$ cat src/rtl/param_counter_pkg.sv
// Shared encodings and helpers for the parametrised decade counter.
// Holds mode/direction encodings, digit maxima and the decimal digit clamp.
package param_counter_pkg;

    localparam logic MODE_DEC = 1'b0;
    localparam logic MODE_HEX = 1'b1;

    localparam logic DIR_DOWN = 1'b0;
    localparam logic DIR_UP   = 1'b1;

    localparam logic [3:0] DEC_MAX = 4'd9;
    localparam logic [3:0] HEX_MAX = 4'd15;

    // In decimal mode any digit above 9 is read as 9.
    function automatic logic [3:0] digit_clamp(
        input logic [3:0] value,
        input logic       mode
    );
        if (mode == MODE_DEC && value > DEC_MAX) begin
            return DEC_MAX;
        end
        return value;
    endfunction

endpackage

$ cat src/rtl/counter_digit.sv
// Combinational next-value logic for one counter digit.
// Ports: cur (digit), mode (dec/hex), dir (up/down), cin (step in)
//        -> next (digit value), cout (carry/borrow to next digit).
module counter_digit
    import param_counter_pkg::*;
(
    input  logic [3:0] cur,
    input  logic       mode,
    input  logic       dir,
    input  logic       cin,
    output logic [3:0] next,
    output logic       cout
);

    logic [3:0] cur_c;
    logic [3:0] dmax;

    always_comb begin
        cur_c = digit_clamp(cur, mode);
        dmax  = (mode == MODE_HEX) ? HEX_MAX : DEC_MAX;
        // An untouched digit keeps its raw value, even if out of range.
        next  = cur;
        cout  = 1'b0;
        if (cin) begin
            if (dir == DIR_UP) begin
                if (cur_c >= dmax) begin
                    next = 4'd0;
                    cout = 1'b1;
                end else begin
                    next = cur_c + 4'd1;
                end
            end else begin
                if (cur_c == 4'd0) begin
                    next = dmax;
                    cout = 1'b1;
                end else begin
                    next = cur_c - 4'd1;
                end
            end
        end
    end

endmodule

$ cat src/rtl/param_decade_counter.sv
// N-digit up/down counter with radix select, programmable limit,
// wrap/saturate policy, per-digit load and carry/zero/limit flags.
// Ports: clk, reset (sync, high), tick, enable, mode, updown, sat,
//        load, load_sel, load_value, limit -> count, carry, at_zero, at_limit.
module param_decade_counter
    import param_counter_pkg::*;
#(
    parameter int DIGITS = 4,
    parameter int SELW   = (DIGITS > 1) ? $clog2(DIGITS) : 1
) (
    input  logic                  clk,
    input  logic                  reset,
    input  logic                  tick,
    input  logic                  enable,
    input  logic                  mode,
    input  logic                  updown,
    input  logic                  sat,
    input  logic                  load,
    input  logic [SELW-1:0]       load_sel,
    input  logic [3:0]            load_value,
    input  logic [4*DIGITS-1:0]   limit,
    output logic [4*DIGITS-1:0]   count,
    output logic                  carry,
    output logic                  at_zero,
    output logic                  at_limit
);

    logic [4*DIGITS-1:0] count_q;
    logic [4*DIGITS-1:0] count_d;
    logic                carry_q;
    logic                carry_d;
    logic [4*DIGITS-1:0] eff_limit;
    logic [4*DIGITS-1:0] step_val;
    logic [DIGITS:0]     chain;

    assign chain[0] = 1'b1;

    for (genvar i = 0; i < DIGITS; i++) begin : g_dig
        assign eff_limit[4*i +: 4] = digit_clamp(limit[4*i +: 4], mode);

        counter_digit u_digit (
            .cur  (count_q[4*i +: 4]),
            .mode (mode),
            .dir  (updown),
            .cin  (chain[i]),
            .next (step_val[4*i +: 4]),
            .cout (chain[i+1])
        );
    end

    assign at_zero  = (count_q == '0);
    // Packed vector compare is unsigned, most-significant digit first.
    assign at_limit = (count_q >= eff_limit);

    always_comb begin
        count_d = count_q;
        carry_d = 1'b0;
        if (load) begin
            if (int'(load_sel) < DIGITS) begin
                count_d[int'(load_sel)*4 +: 4] = digit_clamp(load_value, mode);
            end
        end else if (tick && enable) begin
            if (updown == DIR_UP) begin
                if (at_limit) begin
                    if (!sat) begin
                        count_d = '0;
                        carry_d = 1'b1;
                    end
                end else begin
                    count_d = step_val;
                    carry_d = chain[DIGITS];
                end
            end else begin
                if (at_zero) begin
                    if (!sat) begin
                        count_d = eff_limit;
                        carry_d = 1'b1;
                    end
                end else begin
                    count_d = step_val;
                    carry_d = chain[DIGITS];
                end
            end
        end
    end

    always_ff @(posedge clk) begin
        if (reset) begin
            count_q <= '0;
            carry_q <= 1'b0;
        end else begin
            count_q <= count_d;
            carry_q <= carry_d;
        end
    end

    assign count = count_q;
    assign carry = carry_q;

endmodule

$ cat config.mk
export PLATFORM = ihp-sg13g2
export DESIGN_NAME = param_decade_counter
export DESIGN_NICKNAME = d
export VERILOG_FILES = /design/src/rtl/param_counter_pkg.sv /design/src/rtl/counter_digit.sv /design/src/rtl/param_decade_counter.sv
export SDC_FILE = /design/constraint.sdc
export NUM_CORES = 1
export LEC_CHECK = 0
export BUFFER_PORTS_ARGS = -buffer_cell sg13g2_buf_2
export CORE_MARGIN = 25
export CORE_UTILIZATION = 40
export CTS_CLUSTER_DIAMETER = 40
export DETAILED_ROUTE_END_ITERATION = 8
export MAX_ROUTING_LAYER = Metal4
export SETUP_SLACK_MARGIN = 0.02
export SYNTH_ARGS = -nofsm -noshare
export SYNTH_HDL_FRONTEND = slang
export SYNTH_SLANG_ARGS = --single-unit
$ cat constraint.sdc
create_clock -name clk -period 1.9 [get_ports clk]
set_clock_uncertainty 0.05 [all_clocks]
set_input_delay 0 -clock clk [delete_from_list [all_inputs] [get_ports clk]]
set_output_delay 0 -clock clk [all_outputs]
set_load 0.03 [all_outputs]
==> run_results.csv, run 1 <==
group,metric,value,unit
route,post-route-drc-count,0,
critical_path,worst_setup_path_start_kind,"flop",
clocking,cts_buffers,5,
synth,syn-cell-area,4668,um^2
final_layout,diodes,0,
synth,synth_warnings,1,
outcome,outcome,"finished, final reports clean",
synth,synth_top_flop_cell,"dfrbpq_1",
floorplanning,initial_core_util,41.02,%
floorplanning,die_h,158.0,um
synth,synth_top_area_share,17.84,%
clocking,tritoncts,"done",
synth,synth_area_leader_cell,"dfrbpq_1",
floorplanning,num_rows,28,
critical_path,cp-end-kind,"flop",
floorplanning,die-width,158.0,um
clocking,root_buffer,"buf_4",
clocking,htreeDepth,2,
placed_design,dp_hpwl,10690,um
critical_path,cp-startpoint,"count[1]$_SDFFE_PP0P_",
sta,fin_setup_tns,0,ns
floorplanning,die-area,24970,um^2
synth,ys_types,34,
synth,synthTopCellsByCount,"nand2_1, o21ai_1, nor2_1",
critical_path,worstPathArrival,1.78,ns
synth,yosysSeqAreaShare,17.84,%
synth,ys_ff_latch,17,
critical_path,reg2reg_from,"count[1]$_SDFFE_PP0P_",
final_layout,final_nets,530,
sta,final-setup-viol-count,0,
sta,slew_violations,0,
critical_path,path_delay_family,"simple AND/OR/NAND/NOR gates",
critical_path,max_stage_delay,0.30,ns
critical_path,slowest_stage,"nor4_2",
clocking,path_clk_slew,0.04,ns
clocking,clock_sinks,17,
critical_path,crit_buf_inv,1,
sta,holdWs,0.01909,ns
grt,grt-ovfl-total,0,
sta,rsz0062_at_grt,"true",
sta,worst_pin_slew,0.3176,ns
sta,clock.fmax,0.5685,GHz
floorplanning,io-pin-count,49,
grt,grt_max_degree,9,
clocking,clock_latency,0.20,ns
placed_design,place.gp.congestion,0.6678,
pwr,power.leakage,0.3841,uW
sta,drv_fanout,0,
synth,synthTopCellsByArea,"dfrbpq_1, a221oi_1, o21ai_1, nand2_1, nor2_1",
final_layout,area_growth_syn_to_layout,17.80,%
floorplanning,coreArea,11380,um^2
hold_path,hold_path_class,"in2reg",
critical_path,crit_type,"reg2reg",
critical_path,crit_fanout,8,
hold_path,worstHoldStart,"limit[14]",
synth,synth_cells,417,
critical_path,path_cells,"nor4_2 > nand2_2 > nor2_2 > o21ai_1 > a221oi_1 > buf_1 > nand3b_1 > and2_1",
route,drt_iter0_drc,287,
critical_path,cp.required,1.92,ns
placed_design,pre_cts_slack,0.001755,ns
route,postRouteAntennaNets,0,
clocking,cts_buffer_depth,2,
flow_run,max_cap_viol_count,0,
floorplanning,tap_cells,0,
route,wire_per_inst,26.23,um
synth,syn_area_per_cell,11.20,um^2
route,dr_total_vias,3271,
grt,grt_pass1_vias,3157,
placed_design,port_buffers,48,
sta,maxSlewHeadroom,87.33,%
sta,period_minus_slack,1.759,ns
pwr,powerDensity,249.1,nW/um^2
grt,grtUsageTotal,9.872,%
pwr,ir_worst_vdd,0.003819,V
grt,antenna_found_initial,0,
sta,period_share,92.57,%
final_layout,drive_above_1_share,17.76,%
grt,grt_pass1_wl,20340,um
sta,fin_ws,0.1411,ns
route,drt_wl_total,13140,um
route,first_pass_iters,4,
sta,final-hold-violation-count,0,
route,vias_per_cell,6.529,
[power by group]
part	internal [uW]	total, uW	switching, uW
logic	245	606	361
registers	527	560	33.1
clock network	102	204	102
total	873	1370	496
[registers in the layout, summed over array words and instances, names as in the netlist]
| register | count |
|---|---|
| carry | 1 |
| count | 16 |
[path summary, 6_finish.rpt]
check                      endpoint  slack, ns  depth (start not counted)
max           count[1]$_SDFFE_PP0P_       0.14                          8
min          count[14]$_SDFFE_PP0P_       0.02                          3
max reg2reg   count[1]$_SDFFE_PP0P_       0.14                          8
min reg2reg   count[8]$_SDFFE_PP0P_       0.34                          2
[logic make-up (layout without fill, tap and decap cells)]
logic type	after synthesis	count (layout)	share of synthesized area, %
multiplexers	9	9	3.498
AND/OR/NAND/NOR	181	181	34.63
AO/OA/AOI/OAI	130	130	30.11
flip-flops	17	17	17.84
other	1	17	0.1555
buffers and inverters	71	139	11.27
XOR/XNOR	8	8	2.488
[cells in the final DEF, fill, tap and decap left out, types with 14 or more instances in the layout]
| cell type | netlist | layout |
|---|---|---|
| tiehi | 1 | 17 |
| a21oi_1 | 32 | 31 |
| dfrbpq_1 | 17 | 14 |
| o21ai_1 | 43 | 43 |
| nand2_1 | 43 | 42 |
| nor2_1 | 41 | 40 |
| inv_1 | 33 | 33 |
| buf_2 | 13 | 56 |
| nor2b_1 | 15 | 15 |
| a22oi_1 | 17 | 17 |
| nand3_1 | 15 | 15 |
| a221oi_1 | 32 | 32 |
| buf_1 | 21 | 33 |
[tightest hold or removal path, stage by stage]
cell	delay, ns
buf_2	0.08
a21oi_1	0.08
a221oi_1	0.07
[layer usage]
metal | wire length [um] | global-route usage, %
Metal3 | 5725 | 10.86
Metal4 | 871 | 0.3158
Metal5 | 0 | -
Metal2 | 6544 | 18.15
[through the flow]
| stage | area, um^2 | util, % | total power, uW | instances |
|---|---|---|---|---|
| after floorplan | 4785 | - | 973.3 | 433 |
| after global routing | 5499 | 48.33 | 1453 | 501 |
| after global placement | 5206 | 45.74 | 1124 | 485 |
| after CTS | 5392 | 47.39 | 1346 | 499 |
| after detailed placement | 5206 | 45.74 | 1134 | 485 |
| final | 5499 | 48.33 | 1370 | 501 |
[what timing repair did]
action,4_1_cts,5_1_grt
resized for setup,0,22
hold buffers,6,0
endpoints found under the setup margin,0,16
setup buffers,0,2
hold endpoints to repair,5,0
[final cells by class]
cell class | instances | area [um^2]
Timing Repair Buffer | 98 | 898.1
Clock buffer | 5 | 72.58
Fill cell | 739 | 5880
Tie cell | 17 | 123.4
Inverter | 33 | 185.1
Multi-Input combinational cell | 328 | 3366
Clock inverter | 3 | 16.33
Sequential cell | 17 | 838.3
Power figures use the tool's default switching activity.
==> inputs of run 2 (changes only) <==
==> constraint.sdc (replaced) <==
create_clock -name clk -period 1.9 [get_ports clk]
set_clock_uncertainty 0.05 [all_clocks]
set_input_delay 0.19 -clock clk [delete_from_list [all_inputs] [get_ports clk]]
set_output_delay 0.19 -clock clk [all_outputs]
set_load 0.03 [all_outputs]
==> run_results.csv, run 2 (synthesis results as in run 1) <==
group,metric,value,unit
outcome,outcome,"finished, final reports clean",
route,route.metal3.wl,5987,um
sta,clock.fmax,0.5644,GHz
pwr,switching_share,36.65,%
placed_design,port_buffers,48,
final_layout,finalNonFillerCells,509,
grt,grt_max_degree,9,
sta,drv_fanout,0,
final_layout,mostFrequentLayoutCells,"buf_2, buf_1, o21ai_1, nand2_1, nor2_1",
pwr,p_sw,501.8,uW
route,dr_total_vias,3365,
hold_path,min_path_cells,2,
pwr,clkPwrFrac,15.5,%
sta,period_share,93.25,%
critical_path,path_delay_family,"simple AND/OR/NAND/NOR gates",
critical_path,worstPathArrival,1.77,ns
critical_path,cp-end-kind,"flop",
critical_path,timing.rr.end,"count[15]$_SDFFE_PP0P_",
route,first_pass_iters,4,
sta,fin_setup_tns,0,ns
clocking,htreeDepth,2,
critical_path,path_cells,"buf_2 > buf_8 > nor2b_1 > a21oi_1 > nor4_1 > a221oi_1 > nand2b_2 > a221oi_1 > and3_2 > buf_1 > a22oi_1 > a221oi_1",
sta,final-setup-viol-count,0,
grt,grt_pass1_wl,20630,um
placed_design,pre_cts_slack,-0.05415,ns
hold_path,worstHoldStart,"sat",
route,route.metal4.wl,754,um
flow_run,max_cap_viol_count,0,
critical_path,max_stage_delay,0.24,ns
route,route.layer.metal2.wl,6604,um
final_layout,mostFrequentLayoutCell,"buf_2",
route,post-route-drc-count,0,
pwr,intPower,867.2,uW
route,postRouteAntennaNets,0,
sta,worst_pin_slew,0.3368,ns
grt,grt-ovfl-total,0,
critical_path,crit_type,"in2reg",
critical_path,cp.required,1.90,ns
route,vias_per_cell,6.611,
critical_path,reg2reg_from,"count[8]$_SDFFE_PP0P_",
critical_path,worst_setup_path_start_kind,"input port",
final_layout,drive_above_1_share,16.11,%
pwr,seqPwrFrac,41.0,%
final_layout,final_nets,538,
clocking,clock_latency,0.20,ns
placed_design,place.gp.congestion,0.6366,
floorplanning,die_h,158.0,um
critical_path,reg2reg_depth,10,
final_layout,diodes,0,
route,drt_wl_total,13350,um
floorplanning,num_rows,28,
pwr,powerDensity,251.3,nW/um^2
grt,grtUsageTotal,10.05,%
sta,period_minus_slack,1.772,ns
pwr,report.power.total,1369,uW
pwr,pwr-share-comb,43.5,%
sta,fin_ws,0.1283,ns
critical_path,critPathMostFrequentCell,"a221oi_1",
floorplanning,die-width,158.0,um
clocking,tritoncts,"done",
final_layout,area_growth_syn_to_layout,16.71,%
placed_design,post-place-cells,495,
critical_path,crit_buf_inv,3,
pwr,ir_worst_vdd,0.003251,V
critical_path,reg2reg_slack,0.14,ns
critical_path,slowest_stage,"and3_2",
sta,maxSlewHeadroom,86.57,%
pwr,power.leakage,0.3886,uW
floorplanning,io-pin-count,49,
floorplanning,tap_cells,0,
grt,grt_pass1_vias,3178,
sta,rsz0062_at_grt,"false",
clocking,cts_buffer_depth,2,
route,wire_per_inst,26.22,um
sta,slew_violations,0,
clocking,cts_buffers,5,
clocking,root_buffer,"buf_4",
sta,final-hold-violation-count,0,
hold_path,hold_path_class,"in2reg",
floorplanning,initial_core_util,41.02,%
critical_path,crit_fanout,8,
grt,antenna_found_initial,0,
clocking,path_clk_slew,0.04,ns
route,drt_iter0_drc,305,
floorplanning,coreArea,11380,um^2
hold_path,hold_path_end,"carry$_SDFF_PP0_",
floorplanning,die-area,24970,um^2
final_layout,largest_register_ffs,16,
clocking,clock_sinks,17,
placed_design,dp_hpwl,10780,um
==> run 2: cell count changes in the layout (fill, tap and decap cells not counted), sizes merged <==
cell,change
dlygate4sd3,-6
buf,+14
==> run 2: how the worst max path moves through the flow <==
stage | cells past startpoint | startpoint | slack [ns] | to
after global placement | 11 | mode | -0.009 | count[7]$_SDFFE_PP0P_
after detailed placement | 12 | mode | -0.05 | count[6]$_SDFFE_PP0P_
final | 12 | mode | 0.13 | count[4]$_SDFFE_PP0P_
after CTS | 10 | count[3]$_SDFFE_PP0P_ | 0.07 | count[11]$_SDFFE_PP0P_
after floorplan | 11 | mode | 0.17 | count[8]$_SDFFE_PP0P_
after global routing | 10 | count[8]$_SDFFE_PP0P_ | 0.004 | count[15]$_SDFFE_PP0P_
==> run 2: worst register-to-register path, stage delays in order, from the launching register on <==
cell and delay (ns):
dfrbpq_1 0.23, buf_1 0.17, nor4_1 0.29, nand2b_1 0.10, o21ai_1 0.09, nand2_1 0.10, buf_1 0.15, o21ai_1 0.12
o21ai_1 0.09, a221oi_1 0.16, nor3_1 0.07
==> run 2: per-layer routing <==
layer / track usage (%) / vias up / part of all wire (%)
Metal5: - / - / 0
Metal4: 0.07431 / 0 / 5.6
Metal3: 11.53 / 141 / 45
Metal2: 18.09 / 1565 / 49
Metal1: - / 1659 / -
==> run 2: what timing repair did <==
action                     in CTS  in global routing
setup buffers                   0                  7
hold buffers                    0                  0
resized for setup               0                 11
setup endpoints to repair       0                 16
==> run 2: cell type report <==
class | count | area, um^2
clock buffers | 5 | 72.58
repair buffers | 106 | 889.1
inverters | 33 | 181.4
tie cells | 17 | 123.4
clock inverters | 3 | 16.33
multi-input cells | 328 | 3326
fillers | 730 | 5931
flip-flops and latches | 17 | 840.1
==> run 2: through the flow <==
step	instance area, um^2	util, %	hold WS, ns
2_1_floorplan	4785	-	0.2007
3_3_place_gp	5280	46.40	0.2891
3_5_place_dp	5280	46.40	0.2938
4_1_cts	5369	47.18	0.08630
5_1_grt	5449	47.88	0.08353
6_report	5449	47.88	0.09282
==> run 2: power groups by stage <==
stage	clock, uW	combinational, uW	sequential [uW]
3_3_place_gp	0	566	565
6_report	212	596	562
3_5_place_dp	0	574	564
2_1_floorplan	0	401	573
5_1_grt	234	657	566
4_1_cts	214	577	558
==> inputs of run 3 (changes only) <==
--- a/config.mk
+++ b/config.mk
@@ -6,6 +6,7 @@
 export NUM_CORES = 1
 export LEC_CHECK = 0
 export BUFFER_PORTS_ARGS = -buffer_cell sg13g2_buf_2
+export CORE_ASPECT_RATIO = 1.5
 export CORE_MARGIN = 25
 export CORE_UTILIZATION = 40
 export CTS_CLUSTER_DIAMETER = 40
==> run_results.csv, run 3 (synthesis results as in run 1) <==
group,metric,value,unit
clocking,cts_buffer_depth,2,
pwr,ir_worst_vdd,0.001810,V
floorplanning,coreArea,11230,um^2
route,post-route-drc-count,0,
sta,fin_ws,0.1365,ns
grt,grt_pass1_wl,20280,um
critical_path,max_stage_delay,0.24,ns
clocking,root_buffer,"buf_4",
clocking,htreeDepth,2,
route,dr_total_vias,3451,
floorplanning,die-width,138.2,um
critical_path,slowest_stage,"dfrbpq_1",
sta,slew_violations,0,
final_layout,finalNonFillerCells,532,
pwr,power.leakage,0.3572,uW
clocking,clock_latency,0.19,ns
final_layout,final_nets,561,
sta,rsz0062_at_grt,"true",
sta,fin_setup_tns,0,ns
final_layout,mostFrequentLayoutCell,"buf_1",
final_layout,area_growth_syn_to_layout,21.14,%
floorplanning,die_h,182.3,um
final_layout,fill_cells,760,
critical_path,cp-end-kind,"flop",
critical_path,cp.required,1.90,ns
pwr,powerDensity,243.7,nW/um^2
route,route.metal4.wl,1275,um
clocking,cts_hold_buf,0,
route,first_pass_iters,5,
sta,drv_fanout,0,
sta,final-hold-violation-count,0,
final_layout,mostFrequentLayoutCells,"buf_1, buf_2, o21ai_1",
route,drt_wl_total,13480,um
route,drt_iter0_drc,333,
placed_design,pre_cts_slack,-0.09558,ns
floorplanning,die-area,25200,um^2
critical_path,crit_type,"reg2reg",
clocking,cts_buffers,5,
clocking,tritoncts,"done",
final_layout,drive_above_1_share,16.73,%
hold_path,hold_path_class,"in2reg",
critical_path,crit_buf_inv,4,
critical_path,worst_setup_path_start_kind,"flop",
sta,clock.fmax,0.5671,GHz
grt,grtUsageTotal,9.635,%
final_layout,largest_register_ffs,16,
route,wire_per_inst,25.34,um
critical_path,path_cells,"buf_1 > and2_1 > a22oi_1 > nand3b_1 > nor2b_1 > and2_1 > a21oi_1 > a221oi_1 > buf_2 > buf_2 > buf_1 > a221oi_1",
placed_design,place.gp.congestion,0.6357,
floorplanning,io-pin-count,49,
grt,antenna_found_initial,0,
route,route.metal3.wl,5174,um
critical_path,path_delay_family,"simple AND/OR/NAND/NOR gates",
sta,worst_pin_slew,0.3144,ns
clocking,clock_sinks,17,
outcome,outcome,"finished, final reports clean",
placed_design,port_buffers,48,
floorplanning,num_rows,34,
grt,grt_max_degree,9,
sta,period_minus_slack,1.763,ns
sta,maxSlewHeadroom,87.46,%
clocking,path_clk_slew,0.04,ns
flow_run,max_cap_viol_count,0,
placed_design,dp_hpwl,11040,um
pwr,report.power.total,1378,uW
critical_path,crit_fanout,5,
critical_path,worstPathArrival,1.77,ns
grt,grt_pass1_vias,3130,
sta,final-setup-viol-count,0,
floorplanning,initial_core_util,41.58,%
route,vias_per_cell,6.487,
sta,period_share,92.82,%
grt,grt-ovfl-total,0,
route,route.layer.metal2.wl,7032,um
route,postRouteAntennaNets,0,
placed_design,post-place-cells,509,
final_layout,diodes,0,
floorplanning,tap_cells,0,
-- run 3: path summary, 6_finish.rpt --
path,cells after the start,slack [ns],end,from
hold / removal,2,0.09,carry$_SDFF_PP0_,sat
setup / recovery,12,0.14,count[12]$_SDFFE_PP0P_,count[15]$_SDFFE_PP0P_
setup reg to reg,12,0.14,count[12]$_SDFFE_PP0P_,count[15]$_SDFFE_PP0P_
hold reg to reg,2,0.32,count[15]$_SDFFE_PP0P_,count[15]$_SDFFE_PP0P_
-- run 3: per-layer routing --
metal   vias up  track usage [%]  part of all wire [%]
Metal3      181            9.421                    38
Metal4        0           0.6259                   9.5
Metal5        -                -                     0
Metal1     1713                -                     -
Metal2     1557            18.92                    52
-- run 3: through the flow --
stage                     cell area, um^2  util, %  hold WS (ns)
after floorplan                      4785        -        0.2007
after detailed placement             5380    47.92        0.2857
final                                5655    50.37       0.08804
after global routing                 5655    50.37       0.07249
after global placement               5380    47.92        0.2830
after CTS                            5469    48.71       0.07887
-- run 3: worst register-to-register path, stage delays in order (launching register included) --
cell      delay, ns
dfrbpq_1       0.24
buf_1          0.13
and2_1         0.10
a22oi_1        0.07
nand3b_1       0.14
nor2b_1        0.10
and2_1         0.12
a21oi_1        0.12
a221oi_1       0.17
buf_2          0.13
buf_2          0.10
buf_1          0.09
a221oi_1       0.09
-- run 3: area by class of cell --
class	count	area [um^2]	share of cell area (%)
multi-input cells	328	3348	59.19
repair buffers	129	1074	18.99
flip-flops and latches	17	841.9	14.89
inverters	33	179.6	3.176
tie cells	17	123.4	2.182
clock buffers	5	72.58	1.283
clock inverters	3	16.33	0.2887
-- run 3: report_power, final --
part           switching, uW  total [uW]  internal [uW]
logic                    368         622            254
clock network           96.4         198            102
registers               30.0         558            528
total                    494        1380            884
-- run 3: what timing repair did --
| item | in CTS | in global routing |
|---|---|---|
| endpoints found under the setup margin | 0 | 17 |
| setup buffers | 0 | 15 |
| resized for setup | 0 | 21 |
